**src/rtl/traceback_walker_pkg.sv**
```systemverilog
// Direction codes and walker state encoding shared by the traceback walker,
// the scoring array and the traceback register array.
package traceback_walker_pkg;

    localparam logic [1:0] DIR_STOP = 2'b00;
    localparam logic [1:0] DIR_DIAG = 2'b01;
    localparam logic [1:0] DIR_UP   = 2'b10;
    localparam logic [1:0] DIR_LEFT = 2'b11;

    typedef enum logic [2:0] {
        S_IDLE,
        S_FETCH,
        S_WAIT,
        S_EMIT,
        S_TERM
    } state_t;

endpackage

```
**src/rtl/traceback_walker_tb_coord_step.sv**
```systemverilog
// Next traceback coordinate for one direction code, with a flag raised when the
// move would decrement an index that is already zero.
module tb_coord_step
    import traceback_walker_pkg::*;
#(
    parameter int IW = 8,
    parameter int JW = 8
) (
    input  logic [IW-1:0] row_i,
    input  logic [JW-1:0] col_i,
    input  logic [1:0]    code_i,
    output logic [IW-1:0] row_o,
    output logic [JW-1:0] col_o,
    output logic          underflow_o
);

    always_comb begin
        // NOTE: every output gets a default first so no path leaves it unassigned (no latch).
        row_o       = row_i;
        col_o       = col_i;
        underflow_o = 1'b0;
        if (code_i == DIR_DIAG || code_i == DIR_UP) begin
            row_o = row_i - IW'(1);
            if (row_i == '0) underflow_o = 1'b1;
        end
        if (code_i == DIR_DIAG || code_i == DIR_LEFT) begin
            col_o = col_i - JW'(1);
            if (col_i == '0) underflow_o = 1'b1;
        end
    end

endmodule

```
**src/rtl/traceback_walker.sv**
```systemverilog
// Walks the traceback matrix from the max-score cell, reading one direction code
// per step and streaming alignment ops, closed by a STOP terminator beat.
module traceback_walker
    import traceback_walker_pkg::*;
#(
    parameter int QLEN = 256,
    parameter int RLEN = 256,
    parameter int IW   = 8,
    parameter int JW   = 8
) (
    input  logic             clk,
    input  logic             reset,
    input  logic             start,
    input  logic [IW-1:0]    start_i,
    input  logic [JW-1:0]    start_j,
    output logic             rd_en,
    output logic [IW+JW-1:0] rd_addr,
    input  logic [1:0]       rd_data,
    output logic             op_valid,
    input  logic             op_ready,
    output logic [1:0]       op,
    output logic             op_last,
    output logic             busy,
    output logic             done,
    output logic             overrun,
    output logic [IW+JW:0]   op_count
);

    localparam int CW = IW + JW + 1;
    // A legal path never needs more than QLEN+RLEN moves; reaching it means a corrupt matrix.
    localparam logic [CW-1:0] OP_LIMIT = CW'(QLEN + RLEN);

    state_t          state_q, state_d;
    logic [IW-1:0]   cur_i_q, cur_i_d;
    logic [JW-1:0]   cur_j_q, cur_j_d;
    logic [1:0]      op_q, op_d;
    logic [CW-1:0]   count_q, count_d;
    logic            overrun_q, overrun_d;
    logic            done_q, done_d;

    logic [IW-1:0]   nxt_i;
    logic [JW-1:0]   nxt_j;
    logic            step_uf;
    logic [CW-1:0]   count_inc;

    tb_coord_step #(.IW(IW), .JW(JW)) u_step (
        .row_i       (cur_i_q),
        .col_i       (cur_j_q),
        .code_i      (op_q),
        .row_o       (nxt_i),
        .col_o       (nxt_j),
        .underflow_o (step_uf)
    );

    assign count_inc = count_q + CW'(1);

    // NOTE: state is updated with non-blocking assignments only; every register here is a
    // plain flop, so all of them take the asynchronous reset.
    always_ff @(posedge clk or posedge reset) begin
        if (reset) begin
            state_q   <= S_IDLE;
            cur_i_q   <= '0;
            cur_j_q   <= '0;
            op_q      <= DIR_STOP;
            count_q   <= '0;
            overrun_q <= 1'b0;
            done_q    <= 1'b0;
        end else begin
            state_q   <= state_d;
            cur_i_q   <= cur_i_d;
            cur_j_q   <= cur_j_d;
            op_q      <= op_d;
            count_q   <= count_d;
            overrun_q <= overrun_d;
            done_q    <= done_d;
        end
    end

    always_comb begin
        state_d   = state_q;
        cur_i_d   = cur_i_q;
        cur_j_d   = cur_j_q;
        op_d      = op_q;
        count_d   = count_q;
        overrun_d = overrun_q;
        done_d    = 1'b0;
        case (state_q)
            S_IDLE: begin
                if (start) begin
                    cur_i_d   = start_i;
                    cur_j_d   = start_j;
                    count_d   = '0;
                    overrun_d = 1'b0;
                    state_d   = S_FETCH;
                end
            end
            S_FETCH: state_d = S_WAIT;
            S_WAIT: begin
                op_d    = rd_data;
                state_d = (rd_data == DIR_STOP) ? S_TERM : S_EMIT;
            end
            S_EMIT: begin
                if (op_ready) begin
                    count_d = count_inc;
                    cur_i_d = nxt_i;
                    cur_j_d = nxt_j;
                    if (step_uf) begin
                        state_d = S_TERM;
                    end else if (count_inc == OP_LIMIT) begin
                        overrun_d = 1'b1;
                        state_d   = S_TERM;
                    end else begin
                        state_d = S_FETCH;
                    end
                end
            end
            S_TERM: begin
                if (op_ready) begin
                    done_d  = 1'b1;
                    state_d = S_IDLE;
                end
            end
            default: state_d = S_IDLE;
        endcase
    end

    always_comb begin
        rd_en    = (state_q == S_FETCH);
        rd_addr  = {cur_i_q, cur_j_q};
        op_valid = (state_q == S_EMIT) || (state_q == S_TERM);
        op       = (state_q == S_EMIT) ? op_q : DIR_STOP;
        op_last  = (state_q == S_TERM);
        busy     = (state_q != S_IDLE);
        done     = done_q;
        overrun  = overrun_q;
        op_count = count_q;
    end

endmodule

```
**config.mk**
```make
export PLATFORM = asap7
export DESIGN_NAME = traceback_walker
export DESIGN_NICKNAME = d
export VERILOG_FILES = /design/src/rtl/traceback_walker_pkg.sv /design/src/rtl/traceback_walker_tb_coord_step.sv /design/src/rtl/traceback_walker.sv
export SDC_FILE = /design/constraint.sdc
export NUM_CORES = 1
export LEC_CHECK = 0
export BUFFER_PORTS_ARGS = -buffer_cell BUFx4_ASAP7_75t_R
export CAP_MARGIN = 10
export CORE_MARGIN = 1
export CORE_UTILIZATION = 60
export CORNER = WC
export CTS_CLUSTER_DIAMETER = 50
export DETAILED_ROUTE_END_ITERATION = 10
export GPL_TIMING_DRIVEN = 0
export PLACE_DENSITY = 0.95
export SLEW_MARGIN = 10
export SYNTH_ARGS = -nofsm -noshare
export SYNTH_HDL_FRONTEND = slang
export SYNTH_SLANG_ARGS = --single-unit
export TNS_END_PERCENT = 50
```
**constraint.sdc**
```tcl
# times in ps, capacitances in fF
create_clock -name clk -period 1010 [get_ports clk]
set_clock_uncertainty 10 [all_clocks]
set_input_delay 101 -clock clk [delete_from_list [all_inputs] [get_ports clk]]
set_output_delay 101 -clock clk [all_outputs]
set_load 2 [all_outputs]
```
**asap7_excerpts/config.mk**
```make
# From asap7/config.mk (excerpt)
# A value set with ?= is a default, which the design's own settings replace.
export DONT_USE_CELLS          = *x1p*_ASAP7* *xp*_ASAP7*
export DONT_USE_CELLS          += SDF* ICG*
export PLACE_DENSITY ?= 0.60
export MIN_ROUTING_LAYER       ?= M2
export MIN_CLK_ROUTING_LAYER   ?= M4
export MAX_ROUTING_LAYER       ?= M7
```
**asap7_excerpts/tech.lef**
```lef
# From asap7/lef/asap7_tech_1x_201209.lef (excerpt)
LAYER M1
  TYPE ROUTING ;
  DIRECTION VERTICAL ;
  PITCH 0.036 ;
  WIDTH 0.018 ;
END M1
LAYER M2
  TYPE ROUTING ;
  DIRECTION HORIZONTAL ;
  WIDTH 0.018 ;
  PITCH 0.045 0.036 ;
END M2
LAYER M3
  TYPE ROUTING ;
  DIRECTION VERTICAL ;
  PITCH 0.036 ;
  WIDTH 0.018 ;
END M3
LAYER M4
  TYPE ROUTING ;
  DIRECTION HORIZONTAL ;
  PITCH 0.048 ;
  WIDTH 0.024 ;
END M4
LAYER M5
  TYPE ROUTING ;
  DIRECTION VERTICAL ;
  PITCH 0.048 ;
  WIDTH 0.024 ;
END M5
LAYER M6
  TYPE ROUTING ;
  DIRECTION HORIZONTAL ;
  PITCH 0.064 ;
  WIDTH 0.032 ;
END M6
LAYER M7
  TYPE ROUTING ;
  DIRECTION VERTICAL ;
  PITCH 0.064 ;
  WIDTH 0.032 ;
  TYPE ROUTING ;
  DIRECTION VERTICAL ;
END M7
# From asap7/lef/asap7sc7p5t_28_R_1x_220121a.lef (excerpt)
SITE asap7sc7p5t
  CLASS CORE ;
  SIZE 0.054 BY 0.270 ;
END asap7sc7p5t
```
**asap7_excerpts/setRC.tcl**
```tcl
# From asap7/setRC.tcl (excerpt)
# kohm/um and fF/um, for estimates until the routed wires are extracted.
set_layer_rc -layer M2 -resistance 4.62311E-02 -capacitance 1.84542E-01
set_layer_rc -layer M3 -resistance 3.63251E-02 -capacitance 1.53955E-01
set_layer_rc -layer M4 -resistance 2.03083E-02 -capacitance 1.89434E-01
set_layer_rc -layer M5 -resistance 1.93005E-02 -capacitance 1.71593E-01
set_layer_rc -layer M6 -resistance 1.18619E-02 -capacitance 1.76146E-01
set_layer_rc -layer M7 -resistance 1.25311E-02 -capacitance 1.47030E-01
set_wire_rc -signal -resistance 3.23151E-02 -capacitance 1.73323E-01
set_wire_rc -clock -resistance 5.13971E-02 -capacitance 1.44549E-01
```
**asap7_excerpts/cells.lib**
```liberty
/* Excerpt of the cell library that the flow read, with its values unchanged. It holds, for a
   selection of cell families, the type with the most instances after synthesis (run 1). Some cells
   of the worst setup path after synthesis (run 1) are included. Some of that path's arcs have their
   delay table, in full. Of an arc's conditions, only those that set its delay on the path are kept.
   The other tables are samples, cut to their first index points. All files have the units and
   conditions of the first. Other cells, attributes and tables are omitted. */
/* asap7/lib/NLDM/asap7sc7p5t_AO_RVT_SS_nldm_211120.lib.gz */
library (asap7sc7p5t_AO_RVT_SS_nldm_211120) {
  delay_model : table_lookup;
  capacitive_load_unit (1,ff);
  leakage_power_unit : "1pW";
  time_unit : "1ps";
  voltage_unit : "1V";
  input_threshold_pct_fall : 50;
  input_threshold_pct_rise : 50;
  nom_temperature : 100;
  nom_voltage : 0.63;
  output_threshold_pct_fall : 50;
  output_threshold_pct_rise : 50;
  slew_lower_threshold_pct_fall : 10;
  slew_lower_threshold_pct_rise : 10;
  slew_upper_threshold_pct_fall : 90;
  slew_upper_threshold_pct_rise : 90;
  operating_conditions (PVT_0P63V_100C) {
    process : 1;
    temperature : 100;
    voltage : 0.63;
  }
  lu_table_template (delay_template_7x7_x1) {
    variable_1 : input_net_transition;
    variable_2 : total_output_net_capacitance;
  }
  cell (AO21x1_ASAP7_75t_R) {
    area : 0.08748;
    leakage_power () {
      value : 1595.57;
    }
    pin (Y) {
      direction : output;
      function : "(A1 * A2) + (B)";
    }
    pin (A1) {
      direction : input;
      capacitance : 0.514506;
      rise_capacitance : 0.514506;
      fall_capacitance : 0.50706;
    }
    pin (A2) {
      direction : input;
      capacitance : 0.528252;
      rise_capacitance : 0.528014;
      fall_capacitance : 0.528252;
    }
    pin (B) {
      direction : input;
      capacitance : 0.529141;
      rise_capacitance : 0.525341;
      fall_capacitance : 0.529141;
    }
  }
  cell (AO22x2_ASAP7_75t_R) {
    area : 0.1458;
    pin (Y) {
      direction : output;
      function : "(A1 * A2) + (B1 * B2)";
      timing () {
        related_pin : "B1";
        timing_sense : positive_unate;
        timing_type : combinational;
        when : "(!A1 * A2 * B2)";
        cell_rise (delay_template_7x7_x1) {
          index_1 ("5, 10, 20, 40, 80, 160, 320");
          index_2 ("1.44, 2.88, 5.76, 11.52, 23.04, 46.08, 92.16");
          values ( \
            "30.6839, 36.6191, 46.8576, 65.8548, 102.965, 176.841, 324.359", \
            "32.0023, 37.934, 48.1922, 67.1883, 104.301, 178.178, 325.695", \
            "34.5232, 40.4451, 50.687, 69.6965, 106.817, 180.697, 328.215", \
            "39.4708, 45.3997, 55.6685, 74.6671, 111.802, 185.706, 333.205", \
            "47.405, 53.5131, 63.9693, 83.1129, 120.279, 194.131, 341.694", \
            "58.9159, 65.3714, 76.1227, 95.4553, 132.69, 206.763, 354.232", \
            "75.1315, 82.18, 93.4758, 113.111, 150.48, 224.874, 372.434" \
          );
        }
      }
    }
    pin (A1) {
      direction : input;
      capacitance : 0.470834;
      rise_capacitance : 0.470834;
      fall_capacitance : 0.46931;
    }
    pin (A2) {
      direction : input;
      capacitance : 0.516788;
      rise_capacitance : 0.513191;
      fall_capacitance : 0.516788;
    }
    pin (B1) {
      direction : input;
      capacitance : 0.504317;
      rise_capacitance : 0.504317;
      fall_capacitance : 0.497997;
    }
    pin (B2) {
      direction : input;
      capacitance : 0.543511;
      rise_capacitance : 0.543511;
      fall_capacitance : 0.543232;
    }
  }
}
/* asap7/lib/NLDM/asap7sc7p5t_INVBUF_RVT_SS_nldm_220122.lib.gz */
library (asap7sc7p5t_INVBUF_RVT_SS_nldm_211120) {
  cell (BUFx2_ASAP7_75t_R) {
    area : 0.0729;
    leakage_power () {
      value : 1885.9;
    }
    pin (Y) {
      direction : output;
      function : "A";
    }
    pin (A) {
      direction : input;
      capacitance : 0.5065;
      rise_capacitance : 0.5065;
      fall_capacitance : 0.506375;
    }
  }
  cell (INVx1_ASAP7_75t_R) {
    area : 0.04374;
    leakage_power () {
      value : 707.158;
    }
    pin (Y) {
      direction : output;
      function : "!A";
    }
    pin (A) {
      direction : input;
      capacitance : 0.578766;
      rise_capacitance : 0.578766;
      fall_capacitance : 0.578112;
    }
  }
}
/* asap7/lib/NLDM/asap7sc7p5t_SEQ_RVT_SS_nldm_220123.lib */
library (asap7sc7p5t_SEQ_RVT_SS_nldm_220123) {
  lu_table_template (delay_template_7x7) {
    variable_1 : input_net_transition;
    variable_2 : total_output_net_capacitance;
  }
  power_lut_template (passive_power_template_7x1) {
    variable_1 : input_transition_time;
  }
  cell (DFFASRHQNx1_ASAP7_75t_R) {
    area : 0.37908;
    leakage_power () {
      value : 4004.39;
    }
    pin (QN) {
      direction : output;
      function : "IQN";
      timing () {
        related_pin : "CLK";
        timing_sense : non_unate;
        timing_type : rising_edge;
        cell_fall (delay_template_7x7) {
          index_1 ("5, 10, 20, 40, 80, 160, 320");
          index_2 ("0.72, 1.44, 2.88, 5.76, 11.52, 23.04, 46.08");
          values ( \
            "80.3453, 89.6984, 103.894, 124.444, 157.11, 215.258, 327.35", \
            "82.1774, 91.5516, 105.75, 126.286, 158.988, 217.08, 329.112", \
            "85.879, 95.2297, 109.433, 129.978, 162.66, 220.817, 332.963", \
            "92.7843, 102.134, 116.347, 136.878, 169.595, 227.733, 339.94", \
            "103.8, 113.186, 127.4, 147.952, 180.674, 238.76, 350.848", \
            "119.48, 128.851, 143.06, 163.615, 196.357, 254.443, 366.515", \
            "141.763, 151.05, 165.217, 185.76, 218.484, 276.574, 388.898" \
          );
        }
      }
    }
    pin (CLK) {
      direction : input;
      capacitance : 0.433982;
      rise_capacitance : 0.433982;
      fall_capacitance : 0.433396;
      internal_power () {
        when : "(!D * !RESETN * !SETN * !QN)";
        rise_power (passive_power_template_7x1) {
          index_1 ("5, 10, 20");
          values ( \
            "0.212268, 0.210696, 0.208206" \
          );
        }
      }
    }
    pin (D) {
      direction : input;
      capacitance : 0.527811;
      rise_capacitance : 0.527811;
      fall_capacitance : 0.521693;
    }
    pin (RESETN) {
      direction : input;
      capacitance : 0.704025;
      rise_capacitance : 0.704025;
      fall_capacitance : 0.701066;
    }
    pin (SETN) {
      direction : input;
      capacitance : 1.02641;
      rise_capacitance : 1.02641;
      fall_capacitance : 1.0259;
    }
    ff (IQN,IQNN) {
      clear : "!SETN";
      clocked_on : "CLK";
      next_state : "!D";
      preset : "!RESETN";
    }
  }
}
/* asap7/lib/NLDM/asap7sc7p5t_SIMPLE_RVT_SS_nldm_211120.lib.gz */
library (asap7sc7p5t_SIMPLE_RVT_SS_nldm_211120) {
  cell (AND3x1_ASAP7_75t_R) {
    area : 0.08748;
    leakage_power () {
      value : 1507.8;
    }
    pin (Y) {
      direction : output;
      function : "(A * B * C)";
    }
    pin (A) {
      direction : input;
      capacitance : 0.548668;
      rise_capacitance : 0.547046;
      fall_capacitance : 0.548668;
    }
    pin (B) {
      direction : input;
      capacitance : 0.511133;
      rise_capacitance : 0.511133;
      fall_capacitance : 0.501984;
    }
    pin (C) {
      direction : input;
      capacitance : 0.510343;
      rise_capacitance : 0.510343;
      fall_capacitance : 0.499426;
    }
  }
}
```
==> Cells and area after synthesis (run 1), for the excerpt's cell types <==
{ "synth_cell_usage": {"columns": ["lib_cell", "n", "area_um2"], "rows": [
  ["INVx1", 44, 1.925],
  ["DFFASRHQNx1", 40, 15.163],
  ["AO21x1", 27, 2.362],
  ["BUFx2", 21, 1.531],
  ["AND3x1", 19, 1.662],
  ["AO22x2", 1, 0.146],
  ["types not in the excerpt (30)", 142, 15.732],
  ["all cells", 294, 38.520]
]} }

==> Cell delays on the worst setup path before layout (run 1) <==
OpenSTA, ideal clock, no wires.
{ "synth_launch": {"path_kind": "register to register", "launch_clock_arrival_ps": 0.0} }
{ "synth_path_arcs": {"columns": ["lib_cell", "pins", "edges", "input_transition_ps", "fanout", "output_load_fF", "cell_delay_ps", "out_arrival_ps"], "rows": [
  ["DFFASRHQNx1", "CLK->QN", "rise->fall", 0.0, 5, 3.36, 105.5, 105.5],
  ["OR5x1", "C->Y", "fall->fall", 64.6, 1, 1.12, 81.4, 186.9],
  ["BUFx6f", "A->Y", "fall->fall", 31.0, 7, 4.51, 34.5, 221.4],
  ["OR4x1", "C->Y", "fall->fall", 15.3, 1, 1.12, 61.3, 282.8],
  ["BUFx6f", "A->Y", "fall->fall", 27.5, 8, 6.14, 35.2, 317.9],
  ["OR5x2", "E->Y", "fall->fall", 17.9, 5, 4.26, 103.6, 421.5],
  ["XNOR2x1", "B->Y", "fall->rise", 48.8, 1, 0.54, 22.5, 443.9],
  ["AND3x2", "C->Y", "rise->rise", 33.6, 3, 1.89, 49.5, 493.4],
  ["AO22x2", "B1->Y", "rise->rise", 26.1, 1, 0.53, 32.3, 525.7]
]} }
{ "synth_path_end": {"arrival_ps": 525.7, "required_time_ps": 965.6, "slack_ps": 439.9} }

==> impl_metrics.ini, run 1 <==
[cts]
numCtsBuffers = 5
cts_resized = 0
holdBufCountCts = 0
cts_tree = built
postCtsSetupBuffers = 0
cts_buffer_depth = 2
cts_sinks = 40
clkTransAtPathRegs_ps = 60
clkLatencyLatePin_ps = 83
root_buffer = BUFx2
h-tree-depth = 2

[logic_synthesis]
yosys_warnings = 1
synth_most_common_cell = INVx1
seq_area_frac_synth_pct = 39.36
synth_top_area_share_pct = 39.36
syn-cell-area_um2 = 38.52
synthFlopType = DFFASRHQNx1
synthCells = 294
ys_seq_elements = 40
async_reset_ff_share_pct = 100.0
synthDistinctLibCells = 36
netlist_top_cells_area = DFFASRHQNx1 39%, AO21x1 6.1%, OAI21x1 5.5%
syn_avg_cell_area_um2 = 0.1310
synth_top_area_cell = DFFASRHQNx1
synth_common_cells = 44 x INVx1, 40 x DFFASRHQNx1, 27 x AO21x1

[setup_path]
worstSetupPathType = flop to flop
timing.rr.start = op_count[2]$_DFFE_PP0P_
crit_path_end_kind = flop
cp.arrival_ps = 655
required_ps = 1055
cp-startpoint = op_count[2]$_DFFE_PP0P_
crit_fanout = 8
startpoint_type = flop

[routing]
m4_length_um = 107
m2Wirelength_um = 275
vias_per_cell = 7.110
m3WireLength_um = 441
drt_first_pass_iters = 5
drt_iter0_drc = 65
route.vias.total = 3292
post_drt_wl_per_cell_um = 1.842
drtAntennaViolNets = 0
wl_um = 853
drcViolationCount = 0

[die]
dieArea_um2 = 100.2
dieHeight_um = 10.01
initial_core_util_pct = 61.97
rows = 29
die_w_um = 10.01
coreArea_um2 = 62.15
ios = 63

[finish]
drive_above_1_share_pct = 34.32
fillers = 335
design_area_um2 = 49.35
ff_latch_area_um2 = 15.16
multi_input_area_um2 = 19.57
synthToLayoutAreaGrowth_pct = 28.12
fin_util_pct = 79.40
final_nets = 426
insertedDiodeCount = 0

[grt]
grt_max_degree = 18
grt_pass1_vias = 3058
grt_use_total_pct = 10.74
grt_pass1_wl_um = 1385
grt-ovfl-total = 0

[min_path]
hold_class = input port to async pin

[power_and_ir_drop]
power_w = 0.0002244
leakagePower_nw = 556.1
vdd_drop_max_mv = 1.336
power.density_nw_per_um2 = 4547

[timing]
fin_setup_tns_ps = 0
fmax_ghz = 1.640
final_hold_viol_count = 0
finalCritPeriodShare_pct = 60.36
slew_viol_final = 0
rsz0062_at_grt = false
max-slew-margin-rel_pct = 61.84
worst_pin_slew_ps = 122.1
setup_viol = 0
min_period_ps = 609.6

[status]
status = finished, final reports clean

[placed_design]
io_buffers = 62
placed_cell_area_um2 = 48.64
dp_hpwl_um = 681.8
globalplace.congestion = 0.5919

[run]
maxCapViolations = 0
registers in the layout, summed over array words and instances, names as in the netlist:
| name | count |
|---|---|
| done | 1 |
| cur_j_q | 8 |
| op_q | 2 |
| state_q | 3 |
| overrun | 1 |
| cur_i_q | 8 |
| op_count | 17 |
per-layer routing:
metal  track usage [%]  part of all wire (%)
M4               2.980                    13
M3               23.13                    52
M6                   0                     0
M7                   0                     0
M5               3.106                   3.3
M2               22.76                    32
critical path, stage by stage (launching register included):
cell         delay (ps)
DFFASRHQNx1         131
OR5x1                85
BUFx6f               36
OR4x1                63
BUFx6f               37
OR5x2               107
XNOR2x1              24
AND3x2               52
AO22x2               33
path summary, 6_finish.rpt:
| path | cells after the start | endpoint | slack [ps] |
|---|---|---|---|
| max reg2reg | 8 | overrun$_DFFE_PP0P_ | 400 |
| min in group clk | 3 | cur_i_q[2]$_DFFE_PP0P_ | 38 |
| min reg2reg | 1 | cur_j_q[3]$_DFFE_PP0P_ | 90 |
| max | 8 | overrun$_DFFE_PP0P_ | 400 |
| max in group asynchronous | 4 | cur_j_q[1]$_DFFE_PP0P_ | 826 |
| min | 2 | op_count[0]$_DFFE_PP0P_ | 25 |
layout make-up:
type                    count  share of cell area, %
tie cells                  40                  3.545
plain buffers              23                  3.693
multi-input cells         186                  39.65
inverters                  44                  3.929
clock buffers               7                  1.300
flip-flops and latches     40                  30.72
repair buffers             64                  13.59
well taps                  58                  3.427
clock inverters             1                 0.1477
where the power goes:
group	switching, W	internal, W
Clock	0.0000121	0.00000830
Sequential	0.0000138	0.0000497
Combinational	0.0000700	0.0000700
cells in the final DEF (no fill, tap or decap), types with 9 or more instances in the layout:
| cell type | count |
|---|---|
| AND2x2 | 9 |
| BUFx4 | 62 |
| NOR2x1 | 11 |
| OAI21x1 | 18 |
| INVx1 | 43 |
| DFFASRHQNx1 | 40 |
| TIEHIx1 | 40 |
| BUFx2 | 27 |
| AO21x1 | 27 |
| AND3x1 | 19 |
| OA21x2 | 14 |
| NAND2x1 | 15 |
logic make-up (layout without fill, tap and decap cells):
family / Yosys count / count (layout) / synth area share, %
flops: 40 / 40 / 39.36
simple gates: 87 / 87 / 21.01
buf+inv: 67 / 139 / 9.727
compound gates: 94 / 94 / 27.67
xor+xnor: 5 / 5 / 2.120
other cells: 1 / 40 / 0.1136
metrics by stage:
stage / std cells / hold WS [ps] / setup slack [ps]
4_1_cts: 463 / 25.94 / 406.3
6_report: 463 / 24.56 / 400.4
3_5_place_dp: 455 / 89.91 / 420.0
5_1_grt: 463 / 20.84 / 392.4
2_1_floorplan: 333 / 82.33 / 439.9
3_3_place_gp: 453 / 87.79 / 423.8
No activity file was read; power rests on OpenSTA's default activity.
==> inputs of run 2 (changes only) <==
ABC_AREA = 1   (was not set)
CORE_UTILIZATION = 51   (was 60)
PLACE_DENSITY = 0.9   (was 0.95)
clock period = 490 ps   (was 1010 ps; I/O delays follow)
==> run 2 against run 1 <==
Setup slack worse by 390 ps; first-iteration DRC count is 25% lower; synthesized area is 9.7% higher; count of clock-buffer cells in the layout stayed put; sequential share of layout area is 3.6 points lower; largest cell class unchanged; largest power group unchanged.
==> impl_metrics.ini, run 2 <==
[timing]
rsz0062_at_grt = true
finalCritPeriodShare_pct = 98.01
max-slew-margin-rel_pct = 68.74
final_hold_viol_count = 0
fmax_ghz = 2.082
setup_viol = 0
slew_viol_final = 0
min_period_ps = 480.2
worst_pin_slew_ps = 100.0
fin_setup_tns_ps = 0
fin_ws_ps = 9.773

[cts]
root_buffer = BUFx2
clkTransAtPathRegs_ps = 61
clkLatencyLatePin_ps = 82
cts_buffer_depth = 2
numCtsBuffers = 5
cts_sinks = 40
cts_tree = built
h-tree-depth = 2

[die]
dieHeight_um = 11.10
ios = 63
rows = 33
initial_core_util_pct = 52.25
die_w_um = 11.10
coreArea_um2 = 80.83
dieArea_um2 = 123.2

[logic_synthesis]
synthFlopType = DFFASRHQNx1
synth_most_common_cell = INVx1
synth_common_cells = 59 x INVx1, 40 x DFFASRHQNx1, 36 x NOR2x1
synth_top_area_share_pct = 35.90
netlist_top_cells_area = DFFASRHQNx1 36%, NOR2x1 7.5%, NAND2x1 7.0%
synthCells = 344
syn-cell-area_um2 = 42.24
synth_top_area_cell = DFFASRHQNx1
yosys_warnings = 1
seq_area_frac_synth_pct = 35.90
syn_avg_cell_area_um2 = 0.1228
ys_seq_elements = 40
async_reset_ff_share_pct = 100.0
synthDistinctLibCells = 35

[setup_path]
crit_path_end_kind = flop
cp.arrival_ps = 521
startpoint_type = flop
worstSetupPathType = flop to flop
crit_fanout = 8
required_ps = 531

[grt]
grt_pass1_vias = 3296
grt_max_degree = 15
grt-ovfl-total = 0
grt_use_total_pct = 9.255
grt_pass1_wl_um = 1491

[finish]
synthToLayoutAreaGrowth_pct = 32.52
final_common_cell = BUFx4
mostFrequentLayoutCells = 61 x BUFx4, 57 x INVx1, 43 x BUFx2
drive_above_1_share_pct = 35.67
insertedDiodeCount = 0
largest_reg_flops = 17
design_area_um2 = 55.97
fin_util_pct = 69.25
fillers = 381
final_nets = 506

[routing]
drtAntennaViolNets = 0
drcViolationCount = 0
vias_per_cell = 6.249
post_drt_wl_per_cell_um = 1.666
m4_length_um = 98
route.vias.total = 3443
wl_um = 918
drt_iter0_drc = 49
m2Wirelength_um = 317
m3WireLength_um = 483
drt_first_pass_iters = 3

[run]
maxCapViolations = 0

[min_path]
hold_class = input port to async pin

[power_and_ir_drop]
vdd_drop_max_mv = 2.386
leakagePower_nw = 667.6
power.density_nw_per_um2 = 8010
power_w = 0.0004483

[placed_design]
io_buffers = 62
place_ws_ps = -35.21
dp_hpwl_um = 734.1
placed_cell_area_um2 = 52.50
globalplace.congestion = 0.5689

[status]
status = finished, final reports clean
## run 2: power by group
part | total, W | internal [W] | switching (W)
registers | 0.000117 | 0.0000944 | 0.0000222
logic | 0.000286 | 0.000143 | 0.000143
clock network | 0.0000453 | 0.0000196 | 0.0000256
## run 2: cell families (layout without fill, tap and decap cells)
kind of cell / after synthesis / in the layout / synth area share, %
AOI/OAI and AO/OA: 86 / 86 / 22.82
and+or+nand+nor: 133 / 133 / 30.24
buffers and inverters: 82 / 184 / 10.18
other: 1 / 40 / 0.1036
xor gates and xnor gates: 2 / 2 / 0.7594
DFF: 40 / 40 / 35.90
## run 2: worst paths after layout
kind,cells past startpoint,endpoint,slack (ps),start
worst max-delay path,10,cur_j_q[0]$_DFFE_PP0P_,10,state_q[0]$_DFFE_PP0P_
min in group clk,4,cur_j_q[7]$_DFFE_PP0P_,9,start_j[7]
worst min-delay path,3,op_count[13]$_DFFE_PP0P_,4,reset
max in group asynchronous,5,cur_i_q[4]$_DFFE_PP0P_,325,reset
worst min register to register,1,cur_i_q[6]$_DFFE_PP0P_,73,cur_i_q[6]$_DFFE_PP0P_
worst max register to register,10,cur_j_q[0]$_DFFE_PP0P_,10,state_q[0]$_DFFE_PP0P_
## run 2: worst max-delay path, stage by stage (launching register included)
cell and delay [ps]:
DFFASRHQNx1 120, BUFx3 44, AND3x1 41, INVx2 17, AOI21x1 38, BUFx6f 40
AND2x4 38, INVx4 18, BUFx12f 29, OA21x2 29, OAI22x1 22
## run 2: area by class of cell
type,instances,area [um^2],area share (%)
Timing Repair Buffer,94,9.010,16.10
Tap cell,66,1.925,3.438
Clock inverter,1,0.07290,0.1302
Sequential cell,40,15.16,27.09
Inverter,66,3.076,5.496
Buffer,16,1.385,2.475
Multi-Input combinational cell,221,22.88,40.87
Tie cell,40,1.750,3.126
Clock buffer,7,0.7144,1.276
## run 2: through the flow
stage | instances | hold WS, ps
floorplan | 383 | 46.51
global placement | 511 | 73.51
detailed placement | 513 | 73.86
CTS | 536 | 4.246
global route | 551 | 2.301
finish | 551 | 4.032
## run 2: repair_timing
| item | in CTS | in global routing |
|---|---|---|
| hold buffers | 8 | 0 |
| hold endpoints to repair | 20 | 0 |
| endpoints found under the setup margin | 24 | 17 |
| cloned | 0 | 0 |
| pin swaps | 2 | 6 |
| setup buffers | 7 | 15 |
| gates resized for setup | 1 | 5 |
## run 2: metal layers
| metal | vias to the layer above | track usage [%] | part of all wire, % |
|---|---|---|---|
| M5 | 0 | 1.570 | 2.0 |
| M4 | 34 | 3.154 | 11 |
| M7 | - | 0 | 0 |
| M6 | 0 | 0 | 0 |
| M3 | 218 | 20.46 | 53 |
| M1 | 1343 | - | - |
| M2 | 1848 | 19.46 | 35 |
